**src/rtl/demux_grant_scheduler_pkg.sv**
```systemverilog
// Shared types and sizes for the demux grant scheduler.
// Holds state encodings, requester count and field widths.
package demux_grant_scheduler_pkg;

  localparam int NUM_REQ = 16;
  localparam int SEL_W   = 4;
  localparam int HOLD_W  = 5;

  typedef logic [1:0] state_t;

  localparam state_t StIdle = 2'd0;
  localparam state_t StOwn  = 2'd1;
  localparam state_t StGap  = 2'd2;

endpackage

```
**src/rtl/demux_grant_scheduler_rr_pick.sv**
```systemverilog
// Round-robin picker: first set Req bit at or above Start, wrapping.
// Ports: Req, Start in; Found, Index out (purely combinational).
module rr_pick_16
  import demux_grant_scheduler_pkg::*;
(
  input  logic [NUM_REQ-1:0] Req,
  input  logic [SEL_W-1:0]   Start,
  output logic               Found,
  output logic [SEL_W-1:0]   Index
);

  logic [SEL_W-1:0] cand;

  always_comb begin
    Found = 1'b0;
    Index = '0;
    cand  = '0;
    for (int i = 0; i < NUM_REQ; i++) begin
      cand = Start + SEL_W'(i);
      if (!Found && Req[cand]) begin
        Found = 1'b1;
        Index = cand;
      end
    end
  end

endmodule

```
**src/rtl/demux_grant_scheduler.sv**
```systemverilog
// Round-robin owner scheduler driving a demux select/enable.
// Ports: Clock, Reset, Req, Release in; Sel, Enable, Grant, Busy out.
module demux_grant_scheduler
  import demux_grant_scheduler_pkg::*;
#(
  parameter int MAX_HOLD = 8
) (
  input  logic               Clock,
  input  logic               Reset,
  input  logic [NUM_REQ-1:0] Req,
  input  logic               Release,
  output logic [SEL_W-1:0]   Sel,
  output logic               Enable,
  output logic [NUM_REQ-1:0] Grant,
  output logic               Busy
);

  localparam logic [HOLD_W-1:0] HoldLast =
    HOLD_W'(MAX_HOLD - 1);

  state_t            state;
  logic [SEL_W-1:0]  lastSel;
  logic [HOLD_W-1:0] hold;

  logic              found;
  logic [SEL_W-1:0]  winner;
  logic              ownExit;

  rr_pick_16 uPick (
    .Req   (Req),
    .Start (lastSel + SEL_W'(1)),
    .Found (found),
    .Index (winner)
  );

  assign ownExit = Release || !Req[Sel] || (hold == HoldLast);

  always_ff @(posedge Clock or posedge Reset) begin
    if (Reset) begin
      state   <= StIdle;
      Sel     <= '0;
      lastSel <= SEL_W'(NUM_REQ - 1);
      hold    <= '0;
      Enable  <= 1'b0;
      Grant   <= '0;
      Busy    <= 1'b0;
    end else begin
      case (state)
        StIdle, StGap: begin
          if (found) begin
            state  <= StOwn;
            Sel    <= winner;
            hold   <= '0;
            Enable <= 1'b1;
            Grant  <= NUM_REQ'(1) << winner;
            Busy   <= 1'b1;
          end else begin
            state  <= StIdle;
            Enable <= 1'b0;
            Grant  <= '0;
            Busy   <= 1'b0;
          end
        end
        StOwn: begin
          if (ownExit) begin
            // Sel is held through the dead cycle; only LastSel moves.
            state   <= StGap;
            lastSel <= Sel;
            Enable  <= 1'b0;
            Grant   <= '0;
          end else begin
            hold <= hold + HOLD_W'(1);
          end
        end
        default: begin
          state  <= StIdle;
          Enable <= 1'b0;
          Grant  <= '0;
          Busy   <= 1'b0;
        end
      endcase
    end
  end

endmodule

```
**config.mk**
```make
export PLATFORM = asap7
export DESIGN_NAME = demux_grant_scheduler
export DESIGN_NICKNAME = d
export VERILOG_FILES = /design/src/rtl/demux_grant_scheduler_pkg.sv /design/src/rtl/demux_grant_scheduler_rr_pick.sv /design/src/rtl/demux_grant_scheduler.sv
export SDC_FILE = /design/constraint.sdc
export NUM_CORES = 1
export LEC_CHECK = 0
export BUFFER_PORTS_ARGS = -buffer_cell BUFx2_ASAP7_75t_R
export CORE_UTILIZATION = 53
export CORNER = TC
export DETAILED_ROUTE_END_ITERATION = 7
export GPL_TIMING_DRIVEN = 0
export PLACE_DENSITY = 0.76
export SLEW_MARGIN = 20
export SYNTH_ARGS = -nofsm -noshare
export SYNTH_HDL_FRONTEND = slang
export SYNTH_SLANG_ARGS = --single-unit
export TNS_END_PERCENT = 100
```
**constraint.sdc**
```tcl
# times in ps, capacitances in fF
create_clock -name Clock -period 647 [get_ports Clock]
set_input_delay 97.05 -clock Clock [delete_from_list [all_inputs] [get_ports Clock]]
set_output_delay 97.05 -clock Clock [all_outputs]
set_load 5 [all_outputs]
```
Yosys cells after proc, flatten, opt, wreduce, memory -nomap -nowiden
Index checks and enable logic that the tools add are counted.
{"block": "op_classes", "n_addsub": 17, "n_mul": 0, "div_mod_pow": 0, "order_cmp": 17, "eq_ne": 6, "n_shift": 1, "n_mux": 79, "bitwise_logic": 0, "n_reduce_logical": 39}
{"operator": "$lt A4 B5 Y1 const B", "count": 17}
{"operator": "$bmux W1 S4", "count": 17}
{"operator": "$mux W4", "count": 16}
{"operator": "$mux W1", "count": 36}
{"operator": "$add A4 B4 Y4 const B", "count": 8}
{"operator": "$mux W16", "count": 2}
{"operator": "$pmux W16 S2", "count": 1}
{"operator": "$add A4 B3 Y4 const B", "count": 4}
{"operator": "$logic_not A1 Y1", "count": 16}
{"operator": "$shl A1 B4 Y16 const A", "count": 1}
{"operator": "$logic_and A1 B1 Y1", "count": 15}
{"operator": "$mux W5", "count": 2}
{"operator": "$pmux W5 S2", "count": 1}
{"operator": "$add A4 B1 Y4 const B", "count": 2}
{"operator": "$add A4 B2 Y4 const B", "count": 2}
{"operator": "$ne A2 B2 Y1 const B", "count": 3}
{"operator": "$add A5 B1 Y5 const B", "count": 1}
{"operator": "$eq A5 B3 Y1 const B", "count": 1}
{"operator": "$pmux W1 S2", "count": 2}
{"operator": "$pmux W2 S2", "count": 1}
{"operator": "$reduce_and A2 Y1", "count": 2}
{"operator": "$reduce_and A3 Y1", "count": 1}
{"operator": "$eq A2 B1 Y1 const B", "count": 1}
{"operator": "$eq A2 B2 Y1 const B", "count": 1}
{"operator": "5 further kinds", "count": 6}
{"block": "totals", "reg_bits": 33, "latchBits": 0, "ram_bits": 0, "mem_bits_ro": 0, "in_bits": 19, "out_inout_bits": 22, "word_cells": 166, "memories": 0}

Longest topological paths before layout
Gate-level depths: netlist of run 1.
{"block": "logic_depth", "ltp_word": 52, "mapped_depth": 15, "depth_no_buf": 11}

Cells and area by module
A second synthesis of run 1 with hierarchy kept.
{"block": "unflattened", "hier_cells": 495, "hier_area_um2": 58.028}
{"module": "rr_pick_16", "n_inst": 1, "cells_each": 316, "area_per_inst_um2": 32.061, "seq_area_each_um2": 0.000}
{"module": "demux_grant_scheduler", "n_inst": 1, "cells_each": 179, "area_per_inst_um2": 25.967, "seq_area_each_um2": 12.131}

Worst setup path before layout of run 1
Ideal clock, no wire load.
{"block": "synth_timing", "path_kind": "register to register", "startpoint": "register lastSel[2]", "endpoint": "register Grant[10]", "setup_ps": 22.4, "arrival_ps": 459.7, "t_required_ps": 624.6, "slack_ps": 164.8, "stages_incl_launch_ff": 15, "path_buffers": 3, "synth_period_minus_slack_ps": 482.2, "cell_sequence": "DFFASRHQNx1 > BUFx3 > OA21x2 > OR3x1 > OR3x1 > AND3x1 > AND3x2 > AND3x2 > BUFx6f > AO22x2 > OR5x1 > OA21x2 > BUFx6f > INVx1 > AO32x1"}
{"block": "synth_via", "elab_chain_cells": 52, "word_cells_on_any_way": 113, "classes_between": "16 x add/sub; 1 x shift; 66 x mux; 30 x reduce/logical"}
{"item": "start: declaration", "line": "demux_grant_scheduler.sv:22", "text": "logic [SEL_W-1:0] lastSel;"}
{"item": "start signal: assignment", "line": "demux_grant_scheduler.sv:42", "text": "lastSel <= SEL_W'(NUM_REQ - 1);"}
{"item": "start signal: assignment", "line": "demux_grant_scheduler.sv:68", "text": "lastSel <= Sel;"}
{"item": "$add A4 B1 Y4 (*)", "line": "demux_grant_scheduler.sv:31", "text": ".Start (lastSel + SEL_W'(1)),"}
{"item": "parallel branches: the longest is 49 deep, another holds $add A4 B1 Y4"}
{"item": "$mux W16 (*)", "line": "demux_grant_scheduler.sv:50", "text": "if (found) begin"}
{"item": "$pmux W16 S2 (*)", "line": "demux_grant_scheduler.sv:48", "text": "case (state)"}
{"item": "end signal: assignment", "line": "demux_grant_scheduler.sv:55", "text": "Grant <= NUM_REQ'(1) << winner;"}
{"item": "end: declaration", "line": "demux_grant_scheduler.sv:14", "text": "output logic [NUM_REQ-1:0] Grant,"}
Every way passes the cells marked *. The select of a mux whose other input is x is not followed.
A chain may end at the register's enable or synchronous reset.

Final worst setup path of run 1
{"block": "layout_timing", "startpoint": "register lastSel[2]", "endpoint": "register Grant[5]"}
Same word-level chain as after synthesis.

==> out/metrics.yaml, run 1 <==
grt_overflow: 0
cts_tree: "built"
dpl.hpwl_um: 1116
route.m3.wl_um: 699
critPathCaptureType: "flop"
ctsResizeCount: 0
core.rowCount: 37
clkTransAtPathRegs_ps: 30
finalNetCount: 575
mostFrequentLayoutCells: "61 x BUFx2, 49 x NAND2x1, 48 x INVx1"
finalSetupTns_ps: 0
dp_cells: 623
post_layout_nonfiller_instances: 631
grt_setup_unrepaired: "false"
synth.yosys.seq_area_share: 0.2178
ys_ff_latch: 32
hold_depth: 1
routedWlPerCell_um: 2.160
cts_hold_buf: 0
routed_wirelength_um: 1363
die_h_um: 12.25
cpPeakStageDelay_ps: 88
setup.worst_path.class: "flop to flop"
clock-sinks: 32
drc: 0
fmax_ghz: 1.887
drt_iter0_markers: 137
die-area_um2: 150.1
syn_avg_cell_area_um2: 0.1165
cap_violations: 0
hold_class: "flop to flop"
grt_pass1_wl_um: 2128
crit_slowest_cell: "DFFASRHQNx1"
utilization: 0.6165
cp.required_ps: 697
routabilityCongestion: 0.6081
setup_viol: 0
synth.distinct_cells: 42
port_buffers: 40
grt_pass1_vias: 4379
drv_slew: 0
syn2layout_area_growth_pct: 12.85
worst-r2r-cell-count: 13
grt_max_degree: 33
numCtsBuffers: 5
syn_inst: 478
clock_skew_ps: 4.936
async_reset_ff_frac: 1.000
m2Wirelength_um: 464
worstPathMaxFanout: 10
status: "complete, no violations"
synth_ff_type: "DFFASRHQNx1"
initial_utilization: 0.5463
timing.hold.ws_ps: 56.15
drive_above_1_share: 0.3627
ant_nets: 0
cp.arrival_ps: 580
drt-pass1-iter-count: 4
crit_chain: "BUFx3 -> BUFx2 -> AND2x2 -> OA211x2 -> AOI21x1 -> AOI21x1 -> OA22x2 -> AND3x1 -> AO32x1 -> OR3x1 -> OR3x2 -> AND2x4 -> AO32x1"
post-cts-setup-buffers: 0
dieWidth_um: 12.25
vias: 5053
clock-root-buffer: "BUFx2"
vias_per_cell: 8.008
cts_max_level: 2
dr_wl_m4_um: 179
core_area_um2: 102.0
fin_crit_sh: 0.8191
critPathLaunchType: "flop"
grtUsageTotal: 0.1088
syn_area_um2: 55.70
tightest_slew_ps: 153.4
finalHoldViolCount: 0
final_common_cell: "BUFx2"
clk_latency_ps: 52
relSlewSlack: 0.5206
period_needed_ps: 529.9
io_pins: 41
yosys_warnings: 1
cts_buffer_depth: 2
n_antenna_cell: 0
## logic make-up after synthesis
| family | count (synthesis) | share of synthesized area |
|---|---|---|
| other | 1 | 0.0007853 |
| AO/OA/AOI/OAI | 154 | 0.3196 |
| buffers and inverters | 75 | 0.08639 |
| XOR/XNOR | 13 | 0.03822 |
| AND/OR/NAND/NOR | 203 | 0.3372 |
| flip-flops | 32 | 0.2178 |
## through the flow
| stage | setup slack [ps] | cell area (um2) |
|---|---|---|
| after floorplan | 164.8 | 57.05 |
| after global placement | 126.1 | 62.13 |
| after detailed placement | 123.4 | 62.14 |
| after CTS | 120.3 | 62.85 |
| after global routing | 102.6 | 62.85 |
| final | 117.1 | 62.85 |
## area by class of cell
class,count,area (um2)
buffer,25,2.610
clock buffer,7,0.6415
clock inverter,1,0.07290
fill,599,39.10
inverter,50,2.216
multi-input combinational,370,38.71
sequential,32,12.13
tap,74,2.158
tie,32,1.400
timing repair buffer,40,2.916
## state kept, by name, summed over array words and instances (netlist names)
signal and flops:
Busy 1, Enable 1, Grant 16, Sel 4, hold 5, lastSel 4, state 1
## routing by layer
layer / global-route usage / up-vias / share of wire
M7: 0 / - / 0
M6: 0 / 0 / 0
M5: 0.01161 / 0 / 0.014
M4: 0.02486 / 26 / 0.13
M3: 0.2362 / 422 / 0.51
M2: 0.2507 / 2730 / 0.34
M1: - / 1875 / -
## Yosys cell counts, types with 13 or more instances
master	n	area [um2]
DFFASRHQNx1	32	12.13
AND4x1	13	1.327
OA21x2	23	2.347
NAND2x1	49	4.287
AO32x1	21	2.449
BUFx2	15	1.094
NOR2x1	23	2.012
OR3x1	36	3.149
AND2x2	28	2.449
OA211x2	44	5.132
INVx1	49	2.143
AND3x1	26	2.274
AO21x1	25	2.187
## path summary, 6_finish.rpt
check	startpoint	endpoint	slack [ps]
max	lastSel[2]$_DFFE_PP1P_	Grant[5]$_DFFE_PP0P_	117
min	Busy$_DFFE_PP0N_	Busy$_DFFE_PP0N_	56
max reg2reg	lastSel[2]$_DFFE_PP1P_	Grant[5]$_DFFE_PP0P_	117
min reg2reg	Busy$_DFFE_PP0N_	Busy$_DFFE_PP0N_	56
max in group asynchronous	Reset	lastSel[3]$_DFFE_PP1P_	501
min in group asynchronous	Reset	hold[4]$_DFFE_PP0P_	71
## critical path: cells and delay by family, from the launching register on
family,cells,cell delay [ps]
AND/OR/NAND/NOR,5,178
AO/OA/AOI/OAI,6,174
flip-flops,1,88
buffers and inverters,2,82
Power of run 1 is not shown: default switching activity piles up to over one toggle a cycle in this logic, so the estimate is an artifact.
==> inputs of run 2 (changes only) <==
==> constraint.sdc (replaced) <==
# times in ps, capacitances in fF
create_clock -name Clock -period 535 [get_ports Clock]
set_input_delay 80.25 -clock Clock [delete_from_list [all_inputs] [get_ports Clock]]
set_output_delay 80.25 -clock Clock [all_outputs]
set_load 5 [all_outputs]
==> run 2 against run 1 <==
Compared with the run above: via count fell by 0.63%; sequential share of layout area is 0.11 points lower; maximum frequency is 1.7% higher; core utilization up 0.36 points; register-to-register slack got worse by 100 ps; global-route usage stayed put; flip-flop and latch count stayed put; first-iteration DRC count is 16% higher; final cell count increased by 0.32%; clock-buffer cell count unchanged; critical endpoint unchanged; largest cell class unchanged.
==> out/metrics.yaml, run 2 (synthesis results as in run 1) <==
status: "complete, no violations"
cts_buffer_depth: 2  # unchanged
dr_wl_m4_um: 170  # -5.0%
crit_family: "simple AND/OR/NAND/NOR gates"
fmax_ghz: 1.919  # +1.7%
utilization: 0.6200  # +0.003575
relSlewSlack: 0.5296  # +0.009001
critPathLaunchType: "flop"
vias_per_cell: 7.932  # -0.95%
numCtsBuffers: 5  # unchanged
hold_class: "input port to asynchronous set/reset pin"
dp_cells: 623  # unchanged
r2r_start: "lastSel[0]$_DFFE_PP1P_"
tightest_slew_ps: 150.5  # -2.880 ps
mostFrequentLayoutCells: "60 x BUFx2, 49 x NAND2x1, 48 x INVx1"
final_common_cell: "BUFx2"
largestRegisters: "Grant (16), hold (5)"
setup.worst_path.class: "flop to flop"
cts_max_level: 2  # unchanged
die_h_um: 12.25  # unchanged
grtUsageTotal: 0.1088  # unchanged
clk_latency_ps: 52  # about the same
period_needed_ps: 521.2  # -8.774 ps
final.fill_count: 600  # +0.17%
routed_wirelength_um: 1369  # +0.44%
die-area_um2: 150.1  # unchanged
ant_nets: 0  # unchanged
critPathCaptureType: "flop"
routedWlPerCell_um: 2.163  # +0.12%
clkTransAtPathRegs_ps: 30  # about the same
grt_pass1_vias: 4379  # unchanged
initial_utilization: 0.5463  # unchanged
syn2layout_area_growth_pct: 13.51
port_buffers: 40  # unchanged
grt_overflow: 0  # unchanged
core_area_um2: 102.0  # unchanged
cts_tree: "built"
drv_slew: 0  # unchanged
crit_chain: "BUFx3 -> BUFx2 -> AND2x2 -> OA211x2 -> AOI21x1 -> AOI21x1 -> OA22x2 -> AND3x1 -> AO32x1 -> OR3x1 -> OR3x2 -> AND2x4 -> AO32x1"
finalSetupTns_ps: 0  # unchanged
worstSetupStartpoint: "lastSel[0]$_DFFE_PP1P_"
m2Wirelength_um: 475  # +2.4%
clock-root-buffer: "BUFx2"
crit_buf_inv: 2  # unchanged
cap_violations: 0  # unchanged
crit_slowest_cell: "DFFASRHQNx1"
dieWidth_um: 12.25  # unchanged
grt_pass1_wl_um: 2128  # unchanged
max_flop_register: "Grant"
routabilityCongestion: 0.6081  # unchanged
cp.required_ps: 582  # -115 ps
route.m3.wl_um: 701  # +0.29%
drc: 0  # unchanged
post_layout_nonfiller_instances: 633  # +0.32%
core.rowCount: 37  # unchanged
setup_viol: 0  # unchanged
cp.arrival_ps: 568  # -12 ps
grt_max_degree: 33  # unchanged
largest_reg_flops: 16  # unchanged
seqCellArea_um2: 12.13  # unchanged
io_pins: 41  # unchanged
finalHoldViolCount: 0  # unchanged
clock_skew_ps: 4.850  # -0.08622 ps
finalNetCount: 577  # +0.35%
clock-sinks: 32  # unchanged
vias: 5021  # -0.63%
drt-pass1-iter-count: 4  # unchanged
multi_input_area_um2: 38.83  # +0.30%
drt_iter0_markers: 159  # +16%
grt_setup_unrepaired: "false"
dpl.hpwl_um: 1116  # unchanged
fin_crit_sh: 0.9741  # +0.1551
cts_hold_buf: 0  # unchanged
cpPeakStageDelay_ps: 79  # -9 ps
n_antenna_cell: 0  # unchanged
drive_above_1_share: 0.3667  # +0.004069
worstPathMaxFanout: 10  # unchanged
## run 2: worst paths after layout
path                                     endpoint  slack, ps  cells past startpoint
setup / recovery             Grant[5]$_DFFE_PP0P_         14                     13
hold / removal                hold[3]$_DFFE_PP0P_         55                      2
setup reg to reg             Grant[5]$_DFFE_PP0P_         14                     13
hold reg to reg                  Busy$_DFFE_PP0N_         56                      1
max in group asynchronous  lastSel[3]$_DFFE_PP1P_        409                      2
min in group Clock               Busy$_DFFE_PP0N_         56                      1
## run 2: layer usage
metal,global-route usage,part of all wire
M7,0,0
M6,0,0
M5,0.01161,0.015
M4,0.02486,0.12
M3,0.2362,0.51
M2,0.2507,0.35
## run 2: through the flow
step / hold slack (ps) / setup slack, ps / instance area [um2]
final: 55.13 / 13.83 / 63.22
after global routing: 57.96 / 2.344 / 63.22
after CTS: 56.56 / 8.325 / 62.85
after detailed placement: 57.86 / 11.40 / 62.14
after global placement: 57.14 / 14.09 / 62.13
after floorplan: 55.20 / 52.85 / 57.05
## run 2: final cells by class
cell class	count	area share
multi-input combinational	370	0.6142
timing repair buffer	42	0.04889
inverter	50	0.03506
tie	32	0.02214
buffer	25	0.04244
clock buffer	7	0.01015
clock inverter	1	0.001153
sequential	32	0.1919
tap	74	0.03413
## run 2: timing repair
| item | CTS | global route |
|---|---|---|
| gates resized for setup | 0 | 5 |
| setup buffers | 0 | 2 |
| setup endpoints to repair | 0 | 13 |
| endpoints found under the hold margin | 0 | 0 |
Power of run 2 is left out for the same reason.
==> inputs of run 3 (changes only) <==
--- a/config.mk
+++ b/config.mk
@@ -10,7 +10,7 @@
 export CORNER = TC
 export DETAILED_ROUTE_END_ITERATION = 7
 export GPL_TIMING_DRIVEN = 0
-export PLACE_DENSITY = 0.76
+export PLACE_DENSITY_LB_ADDON = 0.25
 export SLEW_MARGIN = 20
 export SYNTH_ARGS = -nofsm -noshare
 export SYNTH_HDL_FRONTEND = slang
==> run 3 against run 2 <==
Compared with the run above: critical path depth did not move; clock-buffer cell count shrank 1; global-route usage up 0.17 points; register-to-register slack worse by 2 ps; largest cell class unchanged.
==> out/metrics.yaml, run 3 (synthesis results as in run 1) <==
largestRegisters: "Grant (16), hold (5)"
crit_buf_inv: 2  # unchanged
clkTransAtPathRegs_ps: 33  # +3 ps
drive_above_1_share: 0.3649  # -0.001789
largest_reg_flops: 16  # unchanged
relSlewSlack: 0.5356  # +0.005947
multi_input_area_um2: 38.71  # -0.30%
n_antenna_cell: 0  # unchanged
ant_nets: 0  # unchanged
core_area_um2: 102.0  # unchanged
clock_skew_ps: 5.440  # +0.5903 ps
clock-root-buffer: "BUFx2"
initial_utilization: 0.5463  # unchanged
cp.required_ps: 569  # -13 ps
status: "complete, no violations"
cpPeakStageDelay_ps: 84  # +5 ps
grt_pass1_wl_um: 2174  # +2.2%
grt_pass1_vias: 4467  # +2.0%
vias_per_cell: 7.804  # -1.6%
drt-pass1-iter-count: 4  # unchanged
vias: 4940  # -1.6%
grt_setup_unrepaired: "true"
cts_buffer_depth: 2  # unchanged
grtUsageTotal: 0.1105  # +0.001739
clk_latency_ps: 52  # about the same
crit_chain: "BUFx4f -> BUFx2 -> AND2x2 -> OA211x2 -> AOI21x1 -> AOI21x1 -> OA22x2 -> AND3x1 -> AO32x1 -> OR3x1 -> OR3x2 -> NOR2x1 -> AO32x1"
dieWidth_um: 12.25  # unchanged
setup_viol: 0  # unchanged
tightest_slew_ps: 148.6  # -1.903 ps
place_area_um2: 62.14  # unchanged
routedWlPerCell_um: 2.155  # -0.37%
finalHoldViolCount: 0  # unchanged
dpl.hpwl_um: 1119  # +0.26%
cts_tree: "built"
worstSetupStartpoint: "lastSel[2]$_DFFE_PP1P_"
drv_slew: 0  # unchanged
r2r_start: "lastSel[2]$_DFFE_PP1P_"
seqCellArea_um2: 12.13  # unchanged
finalNetCount: 577  # unchanged
worstPathMaxFanout: 10  # unchanged
period_needed_ps: 523.6  # +2.472 ps
drt_iter0_markers: 226  # +42%
fin_crit_sh: 0.9788  # +0.004621
clock-sinks: 32  # unchanged
final_common_cell: "BUFx2"
reg2reg_slack_ps: 11  # -2 ps
numCtsBuffers: 5  # unchanged
setup.worst_path.class: "flop to flop"
die_h_um: 12.25  # unchanged
stdcell_area_um2: 63.07  # -0.23%
port_buffers: 40  # unchanged
max_flop_register: "Grant"
final.fill_count: 579  # -3.5%
crit_end: "Grant[0]$_DFFE_PP0P_"
mostFrequentLayoutCells: "60 x BUFx2, 49 x NAND2x1, 48 x INVx1"
syn2layout_area_growth_pct: 13.25
crit_family: "compound AO/OA/AOI/OAI gates"
routabilityCongestion: 0.6250  # +2.8%
crit_slowest_cell: "DFFASRHQNx1"
critPathLaunchType: "flop"
drc: 0  # unchanged
hold_class: "input port to asynchronous set/reset pin"
die-area_um2: 150.1  # unchanged
critPathCaptureType: "flop"
grt_overflow: 0  # unchanged
cp.depth: 13  # unchanged
r2r_end: "Grant[0]$_DFFE_PP0P_"
cap_violations: 0  # unchanged
cts_hold_buf: 0  # unchanged
routed_wirelength_um: 1364  # -0.37%
grt_max_degree: 33  # unchanged
fmax_ghz: 1.910  # -0.47%
core.rowCount: 37  # unchanged
worst-r2r-cell-count: 13  # unchanged
io_pins: 41  # unchanged
cp.arrival_ps: 557  # -11 ps
cts_max_level: 2  # unchanged
==> run 3: cell types whose count changed in the layout (fill, tap and decap cells not counted), sizes merged <==
| cell | previous run | this run |
|---|---|---|
| BUF | 74 | 73 |
| INV | 51 | 52 |
==> run 3: per-stage QoR <==
step	hold slack [ps]	instances	util	setup WS [ps]	setup TNS (ps)
2_1_floorplan	55.20	509	-	52.85	0
3_3_place_gp	57.03	623	0.6093	14.60	0
3_5_place_dp	57.95	623	0.6095	12.00	0
4_1_cts	55.31	631	0.6166	5.502	0
5_1_grt	54.18	633	0.6186	-1.447	-3.012
6_report	52.66	633	0.6186	11.36	0
==> run 3: final cells by class <==
| cell class | instances | share of cell area |
|---|---|---|
| plain buffers | 25 | 0.04184 |
| clock buffers | 6 | 0.009015 |
| clock inverters | 2 | 0.002543 |
| inverters | 50 | 0.03514 |
| multi-input cells | 370 | 0.6137 |
| flip-flops and latches | 32 | 0.1923 |
| well taps | 74 | 0.03421 |
| tie cells | 32 | 0.02219 |
| repair buffers | 42 | 0.04901 |
==> run 3: per-layer routing <==
metal / routed length, um / vias to the layer above / GRT usage
M2: 475 / 2676 / 0.2557
M6: 0 / 0 / 0
M7: 0 / - / 0
M1: - / 1879 / -
M4: 162 / 27 / 0.02593
M5: 19 / 0 / 0.01216
M3: 707 / 358 / 0.2387
==> run 3: timing repair <==
item                       CTS  global route
resized for setup            0             1
setup endpoints to repair    0            14
setup buffers                0             2
==> run 3: worst min path at each step <==
stage / end / cells past startpoint / slack, ps / startpoint
floorplan: Busy$_DFFE_PP0N_ / 1 / 55 / Busy$_DFFE_PP0N_
global placement: Busy$_DFFE_PP0N_ / 1 / 57 / Busy$_DFFE_PP0N_
detailed placement: Busy$_DFFE_PP0N_ / 1 / 58 / Busy$_DFFE_PP0N_
CTS: hold[3]$_DFFE_PP0P_ / 2 / 55 / Reset
global route: hold[3]$_DFFE_PP0P_ / 2 / 54 / Reset
finish: hold[3]$_DFFE_PP0P_ / 2 / 53 / Reset
Power of run 3 is left out for the same reason.
